$ cat config.mk
export PLATFORM = asap7
export DESIGN_NAME = sprite_anim_color
export DESIGN_NICKNAME = d
export VERILOG_FILES = /design/src/rtl/sprite_pkg.sv /design/src/rtl/sprite_rom.sv /design/src/rtl/sprite_anim_color.sv
export SDC_FILE = /design/constraint.sdc
export NUM_CORES = 1
export LEC_CHECK = 0
export ABC_AREA = 1
export BUFFER_PORTS_ARGS = -buffer_cell BUFx2_ASAP7_75t_R
export CORE_UTILIZATION = 40
export CORNER = TC
export CTS_BUF_LIST = BUFx4_ASAP7_75t_R
export DETAILED_ROUTE_END_ITERATION = 8
export PLACE_DENSITY = 0.58
export SLEW_MARGIN = 10
export SYNTH_ARGS = -nofsm -noshare
export SYNTH_HDL_FRONTEND = slang
export SYNTH_SLANG_ARGS = --single-unit
$ cat constraint.sdc
# times in ps, capacitances in fF
create_clock -name clk -period 1730 [get_ports clk]
set_clock_uncertainty 10 [all_clocks]
set_input_delay 173 -clock clk [delete_from_list [all_inputs] [get_ports clk]]
set_output_delay 173 -clock clk [all_outputs]
set_load 0.5 [all_outputs]
$ cat src/rtl/sprite_pkg.sv
// Shared definitions for the animated sprite pixel generator: colour key,
// mode encoding, sequencer state type and ROM address width helper.
package sprite_pkg;

  localparam logic [15:0] TRANSPARENT = 16'hFFFF;

  localparam logic MODE_ROLL = 1'b0;
  localparam logic MODE_FALL = 1'b1;

  typedef enum logic {
    ROLL = 1'b0,
    FALL = 1'b1
  } state_t;

  // Address width that covers the larger (fall) image.
  function automatic int addr_w(input int fall_w, input int spr_h);
    return $clog2(fall_w * spr_h);
  endfunction

endpackage

$ cat src/rtl/sprite_rom.sv
// One animation frame image with a registered (synchronous) read port.
// Contents are a generated pattern: key colour at every address whose low
// six bits are all ones, otherwise {SEED[3:0], 2'b00, addr[9:0]}, so each
// frame is distinguishable and carries a few transparent key pixels.
// Addresses at or beyond DEPTH read back as the key colour.
module sprite_rom #(
  parameter int DEPTH   = 1008,
  parameter int COLOR_W = 16,
  parameter int AW      = 10,
  parameter int SEED    = 1
) (
  input  logic               clk,
  input  logic [AW-1:0]      addr,
  output logic [COLOR_W-1:0] data
);

  function automatic logic [COLOR_W-1:0] rom_word(input logic [AW-1:0] a);
    logic [15:0] w;
    if ((int'(a) >= DEPTH) || (a[5:0] == 6'h3F)) begin
      return {COLOR_W{1'b1}};
    end
    w = {4'(SEED), 2'b00, 10'(a)};
    return COLOR_W'(w);
  endfunction

  // Registered read: data for the address presented on the previous edge.
  always_ff @(posedge clk) begin
    data <= rom_word(addr);
  end

endmodule

$ cat src/rtl/sprite_anim_color.sv
// Animated sprite pixel generator: roll/fall sequencer with frame timer,
// hit test and address generation, per-frame ROM bank, two-stage pixel
// pipeline (ROM read + output register).
// Optional build macro SPRITE_HFLIP_EN adds a 'flip' input that mirrors
// the image horizontally; without it the image is always unmirrored.
module sprite_anim_color
  import sprite_pkg::*;
#(
  parameter int NUM_ROLL_FRAMES = 4,
  parameter int NUM_FALL_FRAMES = 2,
  parameter int ROLL_W          = 32,
  parameter int FALL_W          = 42,
  parameter int SPR_H           = 24,
  parameter int FRAME_TICKS     = 6,
  parameter int COLOR_W         = 16
) (
  input  logic               clk,
  input  logic               rst_n,
  input  logic [9:0]         col,
  input  logic [8:0]         row,
  input  logic [9:0]         posx,
  input  logic [8:0]         posy,
  input  logic               mode,
  input  logic               anim_en,
  input  logic               frame_tick,
  input  logic               restart,
`ifdef SPRITE_HFLIP_EN
  input  logic               flip,
`endif
  output logic [COLOR_W-1:0] color,
  output logic               opaque,
  output logic [2:0]         frame_idx
);

  localparam int AW = addr_w(FALL_W, SPR_H);
  localparam int TW = (FRAME_TICKS > 1) ? $clog2(FRAME_TICKS) : 1;

  localparam logic [COLOR_W-1:0] TRANSP    = COLOR_W'(TRANSPARENT);
  localparam logic [10:0]        ROLL_W11  = 11'(ROLL_W);
  localparam logic [10:0]        FALL_W11  = 11'(FALL_W);
  localparam logic [9:0]         SPR_H10   = 10'(SPR_H);
  localparam logic [2:0]         ROLL_LAST = 3'(NUM_ROLL_FRAMES - 1);
  localparam logic [2:0]         FALL_LAST = 3'(NUM_FALL_FRAMES - 1);
  localparam logic [TW-1:0]      TICK_LAST = TW'(FRAME_TICKS - 1);

  state_t        state_q, state_n;
  logic [2:0]    frame_q, frame_n;
  logic [TW-1:0] tick_q, tick_n;
  logic [2:0]    frame_last;

  logic          flip_p0;
  logic [10:0]   w_cur_p0;
  logic [10:0]   col_end_p0;
  logic [9:0]    row_end_p0;
  logic          hit_p0;
  logic [9:0]    col_off_p0;
  logic [8:0]    row_off_p0;
  logic [10:0]   x_off_p0;
  logic [AW-1:0] addr_p0;

  logic          hit_p1;
  logic [2:0]    frame_p1;
  state_t        state_p1;
  logic [COLOR_W-1:0] roll_q_p1 [NUM_ROLL_FRAMES];
  logic [COLOR_W-1:0] fall_q_p1 [NUM_FALL_FRAMES];
  logic [COLOR_W-1:0] rom_sel_p1;

`ifdef SPRITE_HFLIP_EN
  assign flip_p0 = flip;
`else
  assign flip_p0 = 1'b0;
`endif

  assign frame_idx  = frame_q;
  assign frame_last = (state_q == FALL) ? FALL_LAST : ROLL_LAST;

  // Sequencer state register: mode state, frame index and tick counter.
  always_ff @(posedge clk or negedge rst_n) begin
    if (!rst_n) begin
      state_q <= ROLL;
      frame_q <= 3'd0;
      tick_q  <= '0;
    end else begin
      state_q <= state_n;
      frame_q <= frame_n;
      tick_q  <= tick_n;
    end
  end

  // Next-state logic: restart beats a mode change, which beats a frame tick.
  always_comb begin
    state_n = state_q;
    frame_n = frame_q;
    tick_n  = tick_q;
    if (restart) begin
      frame_n = 3'd0;
      tick_n  = '0;
    end else if (state_t'(mode) != state_q) begin
      state_n = state_t'(mode);
      frame_n = 3'd0;
      tick_n  = '0;
    end else if (frame_tick && anim_en) begin
      if (tick_q == TICK_LAST) begin
        tick_n  = '0;
        frame_n = (frame_q == frame_last) ? 3'd0 : frame_q + 3'd1;
      end else begin
        tick_n = tick_q + TW'(1);
      end
    end
  end

  // ---- stage 0: hit test and address generation (combinational) ----
  assign w_cur_p0   = (state_q == FALL) ? FALL_W11 : ROLL_W11;
  assign col_end_p0 = {1'b0, posx} + w_cur_p0;
  assign row_end_p0 = {1'b0, posy} + SPR_H10;
  assign hit_p0     = (col >= posx) && ({1'b0, col} < col_end_p0) &&
                      (row >= posy) && ({1'b0, row} < row_end_p0);
  assign col_off_p0 = col - posx;
  assign row_off_p0 = row - posy;
  assign x_off_p0   = flip_p0 ? (w_cur_p0 - 11'd1 - {1'b0, col_off_p0})
                              : {1'b0, col_off_p0};
  assign addr_p0    = AW'(row_off_p0) * AW'(w_cur_p0) + AW'(x_off_p0);

  // ---- stage 1: ROM read, with hit/frame/state captured alongside ----
  for (genvar gi = 0; gi < NUM_ROLL_FRAMES; gi++) begin : g_roll
    sprite_rom #(
      .DEPTH  (ROLL_W * SPR_H),
      .COLOR_W(COLOR_W),
      .AW     (AW),
      .SEED   (1 + gi)
    ) u_rom (
      .clk (clk),
      .addr(addr_p0),
      .data(roll_q_p1[gi])
    );
  end

  for (genvar gi = 0; gi < NUM_FALL_FRAMES; gi++) begin : g_fall
    sprite_rom #(
      .DEPTH  (FALL_W * SPR_H),
      .COLOR_W(COLOR_W),
      .AW     (AW),
      .SEED   (9 + gi)
    ) u_rom (
      .clk (clk),
      .addr(addr_p0),
      .data(fall_q_p1[gi])
    );
  end

  // Per-pixel control travelling with the ROM read; cleared on reset so the
  // first outputs after release are transparent.
  always_ff @(posedge clk or negedge rst_n) begin
    if (!rst_n) begin
      hit_p1   <= 1'b0;
      frame_p1 <= 3'd0;
      state_p1 <= ROLL;
    end else begin
      hit_p1   <= hit_p0;
      frame_p1 <= frame_q;
      state_p1 <= state_q;
    end
  end

  // Pick the frame image that was current when this pixel entered stage 1.
  always_comb begin
    rom_sel_p1 = TRANSP;
    for (int i = 0; i < NUM_ROLL_FRAMES; i++) begin
      if ((state_p1 == ROLL) && (frame_p1 == 3'(i))) rom_sel_p1 = roll_q_p1[i];
    end
    for (int i = 0; i < NUM_FALL_FRAMES; i++) begin
      if ((state_p1 == FALL) && (frame_p1 == 3'(i))) rom_sel_p1 = fall_q_p1[i];
    end
  end

  // ---- stage 2: output register, key colour means not opaque ----
  always_ff @(posedge clk or negedge rst_n) begin
    if (!rst_n) begin
      color  <= TRANSP;
      opaque <= 1'b0;
    end else begin
      color  <= hit_p1 ? rom_sel_p1 : TRANSP;
      opaque <= hit_p1 && (rom_sel_p1 != TRANSP);
    end
  end

endmodule

Word-level counts from Yosys, hierarchy flattened
Index checks and enable logic that the tools add are counted.
{"block": "totals", "reg_bits": 125, "inputBits": 44, "out_inout_bits": 20, "elab_cells": 90}
{"block": "classes", "addsub": 7, "n_mul": 1, "n_lt_le_gt_ge": 6, "eq_ne": 8, "mux": 28, "n_bitwise": 2, "n_reduce_logical": 18}
{"op": "$mux W16", "count": 9}
{"op": "$mux W10", "count": 6}
{"op": "$mux W3", "count": 9}
{"op": "$ge A10 B10 Y1 const B", "count": 2}
{"op": "$ne A16 B16 Y1 const B", "count": 1}
{"op": "$add A10 B6 Y11", "count": 1}
{"op": "$logic_and A1 B1 Y1", "count": 11}
{"op": "$lt A10 B11 Y1", "count": 1}
{"op": "$add A10 B10 Y10", "count": 1}
{"op": "$add A9 B5 Y10 const B", "count": 1}
{"op": "$ge A10 B10 Y1", "count": 1}
{"op": "$lt A9 B10 Y1", "count": 1}
{"op": "$mul A9 B6 Y10", "count": 1}
{"op": "$sub A10 B10 Y10", "count": 1}
{"op": "$ge A9 B9 Y1", "count": 1}
{"op": "$sub A9 B9 Y9", "count": 1}
{"op": "$add A3 B1 Y3 const B", "count": 2}
{"op": "$eq A3 B2 Y1 const B", "count": 2}
{"op": "$eq A6 B6 Y1 const B", "count": 1}
{"op": "$reduce_bool A3 Y1", "count": 2}
{"op": "$mux W4", "count": 1}
{"op": "$reduce_and A2 Y1", "count": 2}
{"op": "$eq A3 B1 Y1 const B", "count": 1}
{"op": "$eq A3 B2 Y1", "count": 1}
{"op": "other kinds (7)", "count": 10}

Longest topological paths before layout
Gate-level depths: netlist of the first run.
{"block": "logic_depth", "ltp_word": 10, "depth_mapped": 25}

Cells and area by module
A second synthesis of the first run with hierarchy kept.
{"block": "unflattened", "hier_cells": 916, "hier_area_um2": 107.280}
{"mod": "sprite_anim_color", "instances": 1, "cells_each": 594, "area_each_um2": 69.517, "seq_area_each_um2": 10.993}
{"mod": "sprite_rom (g_roll[0].u_rom ...)", "instances": 4, "cells_each": 53, "area_each_um2": 6.196, "seq_area_each_um2": 3.208}
{"mod": "sprite_rom (g_fall[0].u_rom ...)", "instances": 2, "cells_each": 55, "area_each_um2": 6.488, "seq_area_each_um2": 3.208}

Least setup slack after synthesis of the first run
OpenSTA, ideal clock, no wires.
{"block": "synth_timing", "kind": "input to register", "startpoint": "input posy[2]", "endpoint": "register g_fall[0].u_rom.data[7]", "setup_ps": 21.1, "arrival_time_ps": 873.3, "required_time_ps": 1698.9, "setup_slack_ps": 825.6, "stages": 22, "path_cell_list": "INVx3 -> NAND2x2 -> OAI21x1 -> OAI21x1 -> FAx1 -> NOR2x1 -> XOR2x2 -> FAx1 -> FAx1 -> FAx1 -> AO22x1 -> OAI21x1 -> NAND2x1 -> AO22x1 -> XOR2x2 -> INVx1 -> OAI21x1 -> NAND2x1 -> XOR2x1 -> AOI21x1 -> BUFx12f -> OAI21x1"}
{"block": "synth_via", "elab_chain_len": 7, "word_cells_on_any_way": 8, "classes_between": "add/sub: 2; mul: 1; order compare: 1; eq/ne: 1; mux: 2; reduce/logical: 1"}
{"element": "start, declared", "line": "sprite_anim_color.sv:22", "text": "input logic [8:0] posy,"}
{"element": "$sub A9 B9 Y9 (*)", "line": "sprite_anim_color.sv:119", "text": "assign row_off_p0 = row - posy;"}
{"element": "$mul A9 B6 Y10 (*)", "line": "sprite_anim_color.sv:122", "text": "assign addr_p0 = AW'(row_off_p0) * AW'(w_cur_p0) + AW'(x_off_p0);"}
{"element": "$add A10 B10 Y10 (*)", "line": "sprite_anim_color.sv:122"}
{"element": "$ge A10 B10 Y1 or $eq A6 B6 Y1 (tied branches)", "line": "sprite_rom.sv:19", "text": "if ((int'(a) >= DEPTH) || (a[5:0] == 6'h3F)) begin"}
{"element": "$logic_or A1 B1 Y1", "line": "sprite_rom.sv:19"}
{"element": "$mux W1", "line": "sprite_rom.sv:19"}
{"element": "$mux W10 (*)", "line": "sprite_rom.sv:22", "text": "w = {4'(SEED), 2'b00, 10'(a)};"}
{"element": "end signal, assigned", "line": "sprite_rom.sv:28", "text": "data <= rom_word(addr);"}
{"element": "end, declared", "line": "sprite_rom.sv:14", "text": "output logic [COLOR_W-1:0] data"}
Every way passes the cells marked *; elsewhere a longest branch is shown, timed or not.
A chain may end at the register's enable or synchronous reset.

Worst setup path in the final report of the first run
{"block": "layout_timing", "startpoint": "input posy[2]", "endpoint": "register g_fall[0].u_rom.data[1]"}
{"block": "layout_via", "elab_chain_len": 7, "word_cells_on_any_way": 8, "classes_between": "add/sub: 2; mul: 1; order compare: 1; eq/ne: 1; mux: 2; reduce/logical: 1"}
{"element": "$sub A9 B9 Y9 (*)", "line": "sprite_anim_color.sv:119"}
{"element": "$mul A9 B6 Y10 (*)", "line": "sprite_anim_color.sv:122"}
{"element": "$add A10 B10 Y10 (*)", "line": "sprite_anim_color.sv:122"}
{"element": "$ge A10 B10 Y1 or $eq A6 B6 Y1 (tied branches)", "line": "sprite_rom.sv:19"}
{"element": "$logic_or A1 B1 Y1 (*)", "line": "sprite_rom.sv:19"}
{"element": "$mux W1 (*)", "line": "sprite_rom.sv:19"}
{"element": "$mux W10 (*)", "line": "sprite_rom.sv:22"}
Marked as above.

==> impl_metrics.py, run 1 <==
metrics = {
    "status": {
        "status": "finished, final reports clean",
    },
    "setup_path": {
        "worst-path-stages": 21,
        "cpMostUsedCell": "FAx1",
        "r2r_slack_ps": 867,
        "r2r-end": "g_fall[0].u_rom.data[1]",
        "crit_family": "adder cells",
        "critPathMaxStageDelay_ps": 100,
        "worstPathMaxFanout": 7,
        "critPathLaunch": "posy[2]",
        "cp_slowest_cell": "FAx1",
        "crit_buf_inv": 6,
        "cp-end-kind": "flop",
        "startpoint_type": "primary input",
        "crit_arrival_ps": 960,
        "critPathKind": "primary input to flop",
        "r2r-start": "state_q",
        "reg2regPathDepth": 18,
        "required_ps": 1764,
        "crit_chain": "BUFx2 -> INVx3 -> NAND2x2 -> OAI21x1 -> OAI21x1 -> FAx1 -> NOR2x1 -> XOR2x2 -> XOR2x2 -> FAx1 -> XOR2x2 -> FAx1 -> INVx1 -> FAx1 -> NOR2x1 -> INVx1 -> OR5x1 -> INVx1 -> AOI21x1 -> BUFx6f -> OAI21x1",
        "cp-endpoint": "g_fall[0].u_rom.data[1]",
    },
    "timing": {
        "drv_slew": 0,
        "rsz0062_at_grt": "no",
        "setup_viol": 0,
        "hold_violations": 0,
        "timing.setup.tns_ps": 0,
        "period_minus_slack_ps": 925,
        "finalCritPeriodShare_pct": 53.5,
        "slew_headroom_pct": 54.8,
        "fin_ws_ps": 805,
        "worst_pin_slew_ps": 145,
        "fmax_mhz": 1080,
        "timing.hold.ws_ps": 49.3,
    },
    "route": {
        "firstDrtPassIters": 3,
        "drc": 0,
        "vias": 4042,
        "final_antenna_net_count": 0,
        "wl_per_cell_um": 1.44,
        "drt_wl_total_um": 989,
        "drt_iter0_drc": 62,
        "vias_per_cell": 5.88,
    },
    "pwr": {
        "power.leakage_nw": 49.4,
        "p_comb_share_pct": 73.2,
        "ir_drop_v": 0.00177,
        "power_density_nw_per_um2": 3890,
        "internal_power_mw": 0.156,
        "switchingPower_mw": 0.126,
        "p_clk_share_pct": 6.1,
        "swShare_pct": 44.7,
        "p_seq_share_pct": 20.6,
    },
    "grt": {
        "grt_pass1_vias": 4061,
        "grt_use_total_pct": 6.00,
        "grt_pass1_wl_um": 1750,
        "grt_max_degree": 29,
        "grt_overflow": 0,
    },
    "hold_path": {
        "hp-class": "flop to flop",
    },
    "synth": {
        "ys_types": 38,
        "synth-compound-area-share_pct": 17.0,
        "synth-xor-area-share_pct": 14.7,
        "synth_seq_area_share_pct": 26.7,
        "avgSynthCellArea_um2": 0.126,
        "yosys-top-cells-area": "DFFASRHQNx1 17%, DFFHQNx1 10%, XOR2x2 8.8%",
        "synthSimpleGateAreaFrac_pct": 26.3,
        "synth_ff_type": "DFFASRHQNx1",
        "synthAdderAreaFrac_pct": 6.69,
        "syn-cell-area_um2": 63.8,
        "synth_comb_area_leader": "simple AND/OR/NAND/NOR gates",
        "yosys.area.top_type": "DFFASRHQNx1",
        "ys_warn_count": 1,
        "ys_ff_latch": 50,
        "synth_cells": 505,
        "synthArstFlopShare_pct": 56.0,
        "yosys.area.top_type_share_pct": 16.6,
    },
    "clock_network": {
        "cts_tree": "built",
        "htree_num_levels": 2,
        "hold_buffers": 0,
        "cts_setup_buffers": 0,
        "clkTransAtPathRegs_ps": 27,
        "cts_sinks": 50,
        "clockBufferDepth": 2,
        "clk_latency_ps": 59,
        "clock-root-buffer": "BUFx4",
        "numCtsBuffers": 5,
        "post_cts_resize_count": 0,
    },
    "final_layout": {
        "finalNetCount": 658,
        "final_util_pct": 46.3,
        "syn_to_final_growth_pct": 13.5,
        "diodes": 0,
        "layout-drive-gt1-share_pct": 33.6,
        "fillerInstances": 808,
    },
    "placement": {
        "dpl.hpwl_um": 885,
        "gp_congestion": 0.524,
        "preCtsSetupSlack_ps": 731,
        "io_buffers": 63,
    },
    "floorplan": {
        "io_pins": 64,
        "dieArea_um2": 214,
        "row_count": 46,
        "start_util_pct": 40.8,
        "die_w_um": 14.6,
        "dieHeight_um": 14.6,
        "coreArea_um2": 156,
    },
    "job": {
        "cap_viol_max_count": 0,
    },
}
## layer usage
| metal | vias to the layer above | routed length (um) | track usage (%) | part of all wire [%] |
|---|---|---|---|---|
| M4 | 27 | 65 | 1.60 | 6.6 |
| M5 | 0 | 38 | 1.82 | 3.8 |
| M2 | 2178 | 398 | 13.6 | 40 |
| M3 | 142 | 487 | 12.2 | 49 |
| M6 | 0 | 0 | 0 | 0 |
| M1 | 1695 | - | - | - |
| M7 | - | 0 | 0 | 0 |
## Yosys cell counts, types with 3 or more instances
| master | instances |
|---|---|
| AND2x4 | 4 |
| OA211x2 | 5 |
| MAJx2 | 3 |
| XNOR2x2 | 17 |
| OA21x2 | 19 |
| AND3x1 | 14 |
| OAI21x1 | 23 |
| NOR3x1 | 3 |
| OR2x2 | 9 |
| DFFHQNx1 | 22 |
| AO22x1 | 5 |
| FAx1 | 19 |
| AND2x2 | 10 |
| AO32x1 | 10 |
| AOI21x1 | 14 |
| NOR2x1 | 41 |
| OR3x1 | 11 |
| XOR2x1 | 5 |
| AO21x1 | 13 |
| DFFASRHQNx1 | 28 |
| BUFx2 | 7 |
| AOI22x1 | 7 |
| NAND2x2 | 10 |
| NOR2x2 | 3 |
| NAND3x1 | 6 |
| OR4x1 | 4 |
| INVx2 | 8 |
| XOR2x2 | 35 |
| NAND2x1 | 51 |
| INVx1 | 89 |
## power by group through the flow
stage                     Clock [mW]  Sequential (mW)  Combinational, mW
after floorplan                    0           0.0586              0.192
after global placement             0           0.0593              0.198
after detailed placement           0           0.0595              0.209
after CTS                     0.0178           0.0581              0.209
after global routing          0.0188           0.0585              0.219
final                         0.0173           0.0582              0.206
## layout make-up
| type | count | area (um2) | area share (%) |
|---|---|---|---|
| repair buffers | 65 | 4.88 | 6.74 |
| inverters | 100 | 4.59 | 6.34 |
| flip-flops and latches | 50 | 17.0 | 23.5 |
| clock buffers | 5 | 0.510 | 0.705 |
| tie cells | 28 | 1.22 | 1.69 |
| multi-input cells | 345 | 41.2 | 56.9 |
| clock inverters | 3 | 0.262 | 0.362 |
| well taps | 92 | 2.68 | 3.70 |
## logic make-up after synthesis
kind of cell,after synthesis
AOI/OAI and AO/OA,96
xor gates and xnor gates,58
adders and majority gates,22
buffers and inverters,109
other,1
and+or+nand+nor,169
DFF,50
## placed cells by master, fill, tap and decap left out, types with 2 or more instances in the layout
cell type    netlist  routed
AND2x2            10      10
AND2x4             4       4
AND3x1            14      14
AO21x1            13      13
AO22x1             5       5
AO32x1            10      10
AOI21x1           14      14
AOI22x1            7       7
BUFx2              7      63
BUFx4              0       5
BUFx6f             1       2
DFFASRHQNx1       28      28
DFFHQNx1          22      22
FAx1              19      19
INVx1             89      89
INVx2              8       8
INVx3              2       4
MAJx2              3       3
NAND2x1           51      51
NAND2x2           10      10
NAND3x1            6       6
NOR2x1            41      41
NOR2x2             3       3
NOR3x1             3       3
OA211x2            5       5
OA21x2            19      19
OAI21x1           23      23
OR2x2              9       9
OR3x1             11      11
OR4x1              4       4
OR5x1              2       2
TIEHIx1            1      28
XNOR2x2           17      17
XOR2x1             5       5
XOR2x2            35      35
## registers in the layout, summed over array words and instances (netlist names), 3 cells and up
name / cells
tick_q: 3
frame_idx: 3
g_fall.u_rom.data: 11
g_roll.u_rom.data: 11
color: 15
frame_p1: 3
## how the worst min path moves through the flow
stage | start | to | slack, ps | cells past startpoint
2_1_floorplan | frame_idx[1] | frame_p1[1] | 50 | 1
3_3_place_gp | frame_idx[1] | frame_p1[1] | 51 | 1
3_5_place_dp | frame_idx[0] | frame_p1[0] | 53 | 1
4_1_cts | frame_idx[0] | frame_p1[0] | 49 | 1
5_1_grt | frame_idx[0] | frame_p1[0] | 55 | 1
6_report | frame_idx[0] | frame_p1[0] | 49 | 1
## per-stage QoR
| step | total power [mW] | instance area [um2] | std cells |
|---|---|---|---|
| after floorplan | 0.250 | 65.0 | 532 |
| after CTS | 0.285 | 72.4 | 688 |
| after global routing | 0.296 | 72.4 | 688 |
| after detailed placement | 0.268 | 71.6 | 680 |
| final | 0.282 | 72.4 | 688 |
| after global placement | 0.257 | 71.4 | 678 |
No activity file was read; power rests on OpenSTA's default activity.
==> run 2: changes to the inputs <==
--- a/config.mk
+++ b/config.mk
@@ -11,7 +11,7 @@
 export CORNER = TC
 export CTS_BUF_LIST = BUFx4_ASAP7_75t_R
 export DETAILED_ROUTE_END_ITERATION = 8
-export PLACE_DENSITY = 0.58
+export PLACE_DENSITY = 0.61
 export SLEW_MARGIN = 10
 export SYNTH_ARGS = -nofsm -noshare
 export SYNTH_HDL_FRONTEND = slang
==> constraint.sdc (replaced) <==
# times in ps, capacitances in fF
create_clock -name clk -period 830 [get_ports clk]
set_clock_uncertainty 10 [all_clocks]
set_input_delay 83 -clock clk [delete_from_list [all_inputs] [get_ports clk]]
set_output_delay 83 -clock clk [all_outputs]
set_load 0.5 [all_outputs]
==> run 2 against run 1 <==
Critical path depth grew 3. Register-to-register slack lost 790 ps. First-iteration DRC count grew 23%. Cell count grew 1.2%. Die area is the same. Hold slack lost 17 ps. Global-route usage grew 0.062 points. Total power grew 110%. Cell area grew 0.87%. Sequential cell count is the same. Sequential share of layout area shrank 0.20 points. Largest power group unchanged.
==> impl_metrics.py, run 2 (synthesis results as in run 1) <==
metrics = {
    "route": {
        "wl_m2_um": 389,
        "wl_m3_um": 518,
        "drt_wl_total_um": 1030,
        "firstDrtPassIters": 4,
        "vias": 4143,
        "final_antenna_net_count": 0,
        "wl_per_cell_um": 1.48,
        "drc": 0,
        "drt_iter0_drc": 76,
        "vias_per_cell": 5.95,
        "wl_m4_um": 83,
    },
    "timing": {
        "timing.setup.tns_ps": 0,
        "worst_pin_slew_ps": 152,
        "slew_headroom_pct": 52.5,
        "drv_slew": 0,
        "fmax_mhz": 1280,
        "rsz0062_at_grt": "no",
        "hold_violations": 0,
        "period_minus_slack_ps": 782,
        "setup_viol": 0,
        "finalCritPeriodShare_pct": 94.2,
    },
    "final_layout": {
        "final_util_pct": 46.7,
        "fillerInstances": 851,
        "syn_to_final_growth_pct": 14.5,
        "design_area_um2": 73.0,
        "largest_reg_flops": 15,
        "final_cell_mix": "89 x INVx1, 63 x BUFx2, 51 x NAND2x1",
        "seq_area_um2": 17.0,
        "layoutNonFillerInstCount": 696,
        "finalNetCount": 666,
        "multiInputGateArea_um2": 41.2,
        "layout_commonest_cell": "INVx1",
        "largest_register": "color",
        "layout-drive-gt1-share_pct": 34.4,
        "reg_top3": "color: 15 flops, g_fall.u_rom.data: 11 flops, g_roll.u_rom.data: 11 flops",
        "diodes": 0,
    },
    "clock_network": {
        "htree_num_levels": 2,
        "clock-root-buffer": "BUFx4",
        "post_cts_resize_count": 0,
        "hold_buffers": 0,
        "cts_setup_buffers": 0,
        "cts_sinks": 50,
        "clk_latency_ps": 58,
        "cts_tree": "built",
        "numCtsBuffers": 5,
        "clockBufferDepth": 2,
        "clkTransAtPathRegs_ps": 25,
    },
    "pwr": {
        "switchingPower_mw": 0.261,
        "total_power_mw": 0.589,
        "power.leakage_nw": 50.1,
        "p_clk_share_pct": 6.0,
        "p_comb_share_pct": 73.5,
        "internal_power_mw": 0.328,
        "p_seq_share_pct": 20.5,
        "ir_drop_v": 0.00476,
        "swShare_pct": 44.3,
        "power_density_nw_per_um2": 8060,
    },
    "status": {
        "status": "finished, final reports clean",
    },
    "placement": {
        "dpl.hpwl_um": 923,
        "placed_area_um2": 72.3,
        "gp_congestion": 0.549,
        "dpl.cell_count": 688,
        "io_buffers": 63,
    },
    "setup_path": {
        "crit_arrival_ps": 815,
        "crit_buf_inv": 4,
        "cp_slowest_cell": "FAx1",
        "worst-path-stages": 24,
        "reg2regPathDepth": 19,
        "crit_family": "adder cells",
        "required_ps": 863,
        "crit_chain": "BUFx2 -> INVx2 -> NOR2x2 -> FAx1 -> OAI21x1 -> AOI21x1 -> AOI21x1 -> AOI21x1 -> NAND2x2 -> XOR2x2 -> FAx1 -> FAx1 -> FAx1 -> XOR2x2 -> NAND2x1 -> AO22x1 -> XOR2x2 -> INVx1 -> OAI21x1 -> NAND2x1 -> XOR2x1 -> AOI21x1 -> BUFx6f -> OAI21x1",
        "critPathKind": "primary input to flop",
        "critPathMaxStageDelay_ps": 85,
        "startpoint_type": "primary input",
        "cp-end-kind": "flop",
        "worstPathMaxFanout": 10,
    },
    "floorplan": {
        "row_count": 46,
        "start_util_pct": 40.8,
        "coreArea_um2": 156,
        "dieHeight_um": 14.6,
        "io_pins": 64,
        "die_w_um": 14.6,
        "dieArea_um2": 214,
    },
    "job": {
        "cap_viol_max_count": 0,
    },
    "grt": {
        "grt_pass1_vias": 4033,
        "grt_use_total_pct": 6.06,
        "grt_overflow": 0,
        "grt_max_degree": 29,
        "grt_pass1_wl_um": 1740,
    },
    "hold_path": {
        "hp-class": "primary input to asynchronous set/reset pin",
    },
}
-- run 2: cell types whose count changed in the layout (fill, tap and decap cells not counted) --
cell,before,now
INVx6,1,0
BUFx3,0,9
BUFx4,5,6
BUFx6f,2,1
-- run 2: worst paths after layout --
kind | startpoint | slack, ps | endpoint
min | rst_n | 32 | opaque
max | posy[0] | 48 | g_fall[0].u_rom.data[1]
min reg2reg | frame_idx[0] | 53 | frame_p1[0]
max in group asynchronous | rst_n | 704 | color[14]
min in group clk | restart | 37 | state_q
max reg2reg | state_q | 74 | g_fall[0].u_rom.data[1]
-- run 2: worst reg2reg max path, delay by kind of cell, from the launching register on --
family | cells | stage delay, ps
compound gates | 8 | 210
xor+xnor | 3 | 96
fa+ha+maj | 3 | 226
buf+inv | 3 | 108
flops | 1 | 64
simple gates | 2 | 27
-- run 2: power groups by stage --
| stage | combinational (mW) | sequential [mW] | clock, mW |
|---|---|---|---|
| floorplan | 0.399 | 0.122 | 0 |
| global placement | 0.432 | 0.123 | 0 |
| detailed placement | 0.437 | 0.123 | 0 |
| CTS | 0.437 | 0.121 | 0.0363 |
| global route | 0.456 | 0.121 | 0.0381 |
| finish | 0.433 | 0.121 | 0.0353 |
-- run 2: through the flow --
step / setup WS, ps / hold slack [ps]
4_1_cts: 48.4 / 34.5
2_1_floorplan: 15.6 / 46.3
3_5_place_dp: -15.3 / 52.7
3_3_place_gp: -3.81 / 51.1
6_report: 48.0 / 32.2
5_1_grt: 22.3 / 33.1
-- run 2: cell type report --
type	instances	area share [%]
clock inverter	2	0.200
tap	92	3.67
timing repair buffer	73	7.56
sequential	50	23.3
inverter	100	6.29
tie	28	1.68
clock buffer	6	0.838
multi-input combinational	345	56.4
-- run 2: layer usage --
layer  share of wire (%)  track usage, %
M2                    38            13.2
M3                    50            12.7
M4                   8.1            1.77
M5                   3.6            1.82
M6                     0               0
M7                     0               0
==> run 3: changes to the inputs <==
--- a/config.mk
+++ b/config.mk
@@ -12,6 +12,7 @@
 export CTS_BUF_LIST = BUFx4_ASAP7_75t_R
 export DETAILED_ROUTE_END_ITERATION = 8
 export PLACE_DENSITY = 0.61
+export REMOVE_ABC_BUFFERS = 1
 export SLEW_MARGIN = 10
 export SYNTH_ARGS = -nofsm -noshare
 export SYNTH_HDL_FRONTEND = slang
==> run 3 against run 2 <==
Fmax fell by 1.5%. Combinational power down 1%. Cell area fell by 0.22%. Sequential cell count did not move. Register-to-register slack lost 8 ps. Die area unchanged. Global-route usage increased by 0.39 points. Via count rose by 1.7%. Core utilization is 0.10 points lower. Non-clock buffer count down 2. Critical path depth decreased by 1. Total power fell by 0.62%. Critical path type unchanged.
==> impl_metrics.py, run 3 (synthesis results as in run 1) <==
metrics = {
    "timing": {
        "fmax_mhz": 1260,
        "finalCritPeriodShare_pct": 95.7,
        "rsz0062_at_grt": "no",
        "timing.hold.ws_ps": 32.0,
        "slew_headroom_pct": 54.2,
        "fin_ws_ps": 36.1,
        "drv_slew": 0,
        "setup_viol": 0,
        "period_minus_slack_ps": 794,
        "worst_pin_slew_ps": 147,
        "timing.setup.tns_ps": 0,
        "hold_violations": 0,
    },
    "setup_path": {
        "required_ps": 864,
        "cp-end-kind": "flop",
        "crit_arrival_ps": 828,
        "critPathKind": "primary input to flop",
        "startpoint_type": "primary input",
        "worstPathMaxFanout": 16,
        "reg2regPathDepth": 20,
    },
    "placement": {
        "io_buffers": 63,
        "dpl.hpwl_um": 960,
        "dpl.cell_count": 685,
        "placed_area_um2": 72.0,
        "preCtsSetupSlack_ps": -36.0,
        "gp_congestion": 0.553,
    },
    "route": {
        "drc": 0,
        "top_layer_used": "M5",
        "wl_m2_um": 415,
        "drt_wl_total_um": 1090,
        "wl_per_cell_um": 1.56,
        "firstDrtPassIters": 4,
        "drt_iter0_drc": 43,
        "final_antenna_net_count": 0,
        "vias_per_cell": 6.07,
        "vias": 4215,
        "wl_m4_um": 72,
        "wl_m3_um": 558,
    },
    "job": {
        "cap_viol_max_count": 0,
    },
    "final_layout": {
        "layout-drive-gt1-share_pct": 34.2,
        "design_area_um2": 72.9,
        "reg_top3": "color: 15 flops, g_fall.u_rom.data: 11 flops, g_roll.u_rom.data: 11 flops",
        "layoutNonFillerInstCount": 694,
        "diodes": 0,
        "largest_register": "color",
        "fillerInstances": 816,
        "finalNetCount": 664,
        "largest_reg_flops": 15,
        "layout_commonest_cell": "INVx1",
        "final_cell_mix": "89 x INVx1, 63 x BUFx2, 51 x NAND2x1",
        "syn_to_final_growth_pct": 14.2,
    },
    "clock_network": {
        "hold_buffers": 0,
        "clockBufferDepth": 2,
        "cts_sinks": 50,
        "clk_latency_ps": 58,
        "htree_num_levels": 2,
        "numCtsBuffers": 5,
        "clock-root-buffer": "BUFx4",
        "clkTransAtPathRegs_ps": 27,
        "cts_setup_buffers": 0,
        "post_cts_resize_count": 0,
        "cts_tree": "built",
    },
    "pwr": {
        "power.leakage_nw": 49.8,
        "ir_drop_v": 0.00629,
        "power_density_nw_per_um2": 8030,
    },
    "floorplan": {
        "coreArea_um2": 156,
        "dieArea_um2": 214,
        "die_w_um": 14.6,
        "start_util_pct": 40.8,
        "row_count": 46,
        "dieHeight_um": 14.6,
        "io_pins": 64,
    },
    "hold_path": {
        "hp-class": "primary input to asynchronous set/reset pin",
    },
    "grt": {
        "grt_overflow": 0,
        "grt_pass1_wl_um": 1820,
        "grt_pass1_vias": 4076,
        "grt_use_total_pct": 6.46,
        "grt_max_degree": 29,
    },
    "status": {
        "status": "finished, final reports clean",
    },
}
==> run 3: changes by cell type in the layout (fill, tap and decap cells not counted) <==
cell and change:
BUFx3 -2, INVx3 -2, INVx5 +2, BUFx4 -1
INVx2 +1
==> run 3: worst max-delay path: stages <==
cell and delay (ps):
BUFx2 21, INVx3 13, NAND2x2 12, OAI21x1 13, OAI21x1 24, FAx1 69
NOR2x1 39, XOR2x2 47, FAx1 68, FAx1 81, FAx1 78, AO22x1 43
OAI21x1 19, NAND2x1 10, AO22x1 29, XOR2x2 31, INVx1 13, OAI21x1 13
NAND2x1 17, XOR2x1 31, AOI21x1 15, BUFx6f 33, OAI21x1 17
==> run 3: report_power, final <==
group | switching (mW) | total (mW) | internal [mW]
clock | 0.0232 | 0.0360 | 0.0128
sequential | 0.00671 | 0.121 | 0.114
combinational | 0.235 | 0.428 | 0.193
total | 0.265 | 0.585 | 0.320
==> run 3: final cells by class <==
cell class | instances | area, um2 | area share [%]
multi-input cells | 345 | 41.2 | 56.6
flip-flops and latches | 50 | 17.0 | 23.4
repair buffers | 71 | 5.35 | 7.34
inverters | 100 | 4.59 | 6.30
well taps | 92 | 2.68 | 3.68
tie cells | 28 | 1.22 | 1.68
clock buffers | 5 | 0.510 | 0.700
clock inverters | 3 | 0.262 | 0.360
==> run 3: through the flow <==
| stage | total power [mW] | util (%) |
|---|---|---|
| 2_1_floorplan | 0.501 | - |
| 4_1_cts | 0.587 | 46.6 |
| 6_report | 0.585 | 46.6 |
| 3_5_place_dp | 0.552 | 46.1 |
| 5_1_grt | 0.611 | 46.6 |
| 3_3_place_gp | 0.548 | 46.1 |
==> run 3: per-layer routing <==
metal | vias to the layer above | global-route usage (%)
M4 | 29 | 1.49
M1 | 1705 | -
M7 | - | 0
M5 | 0 | 2.08
M3 | 172 | 13.7
M6 | 0 | 0
M2 | 2309 | 14.1
==> run 3: path summary, 6_finish.rpt <==
path	startpoint	to	slack [ps]
worst max-delay path	posy[2]	g_fall[0].u_rom.data[3]	36
worst min register to register	frame_idx[0]	frame_p1[0]	48
worst max register to register	state_q	g_fall[0].u_rom.data[3]	66
min in group clk	restart	state_q	37
max in group asynchronous	rst_n	color[14]	707
worst min-delay path	rst_n	opaque	32
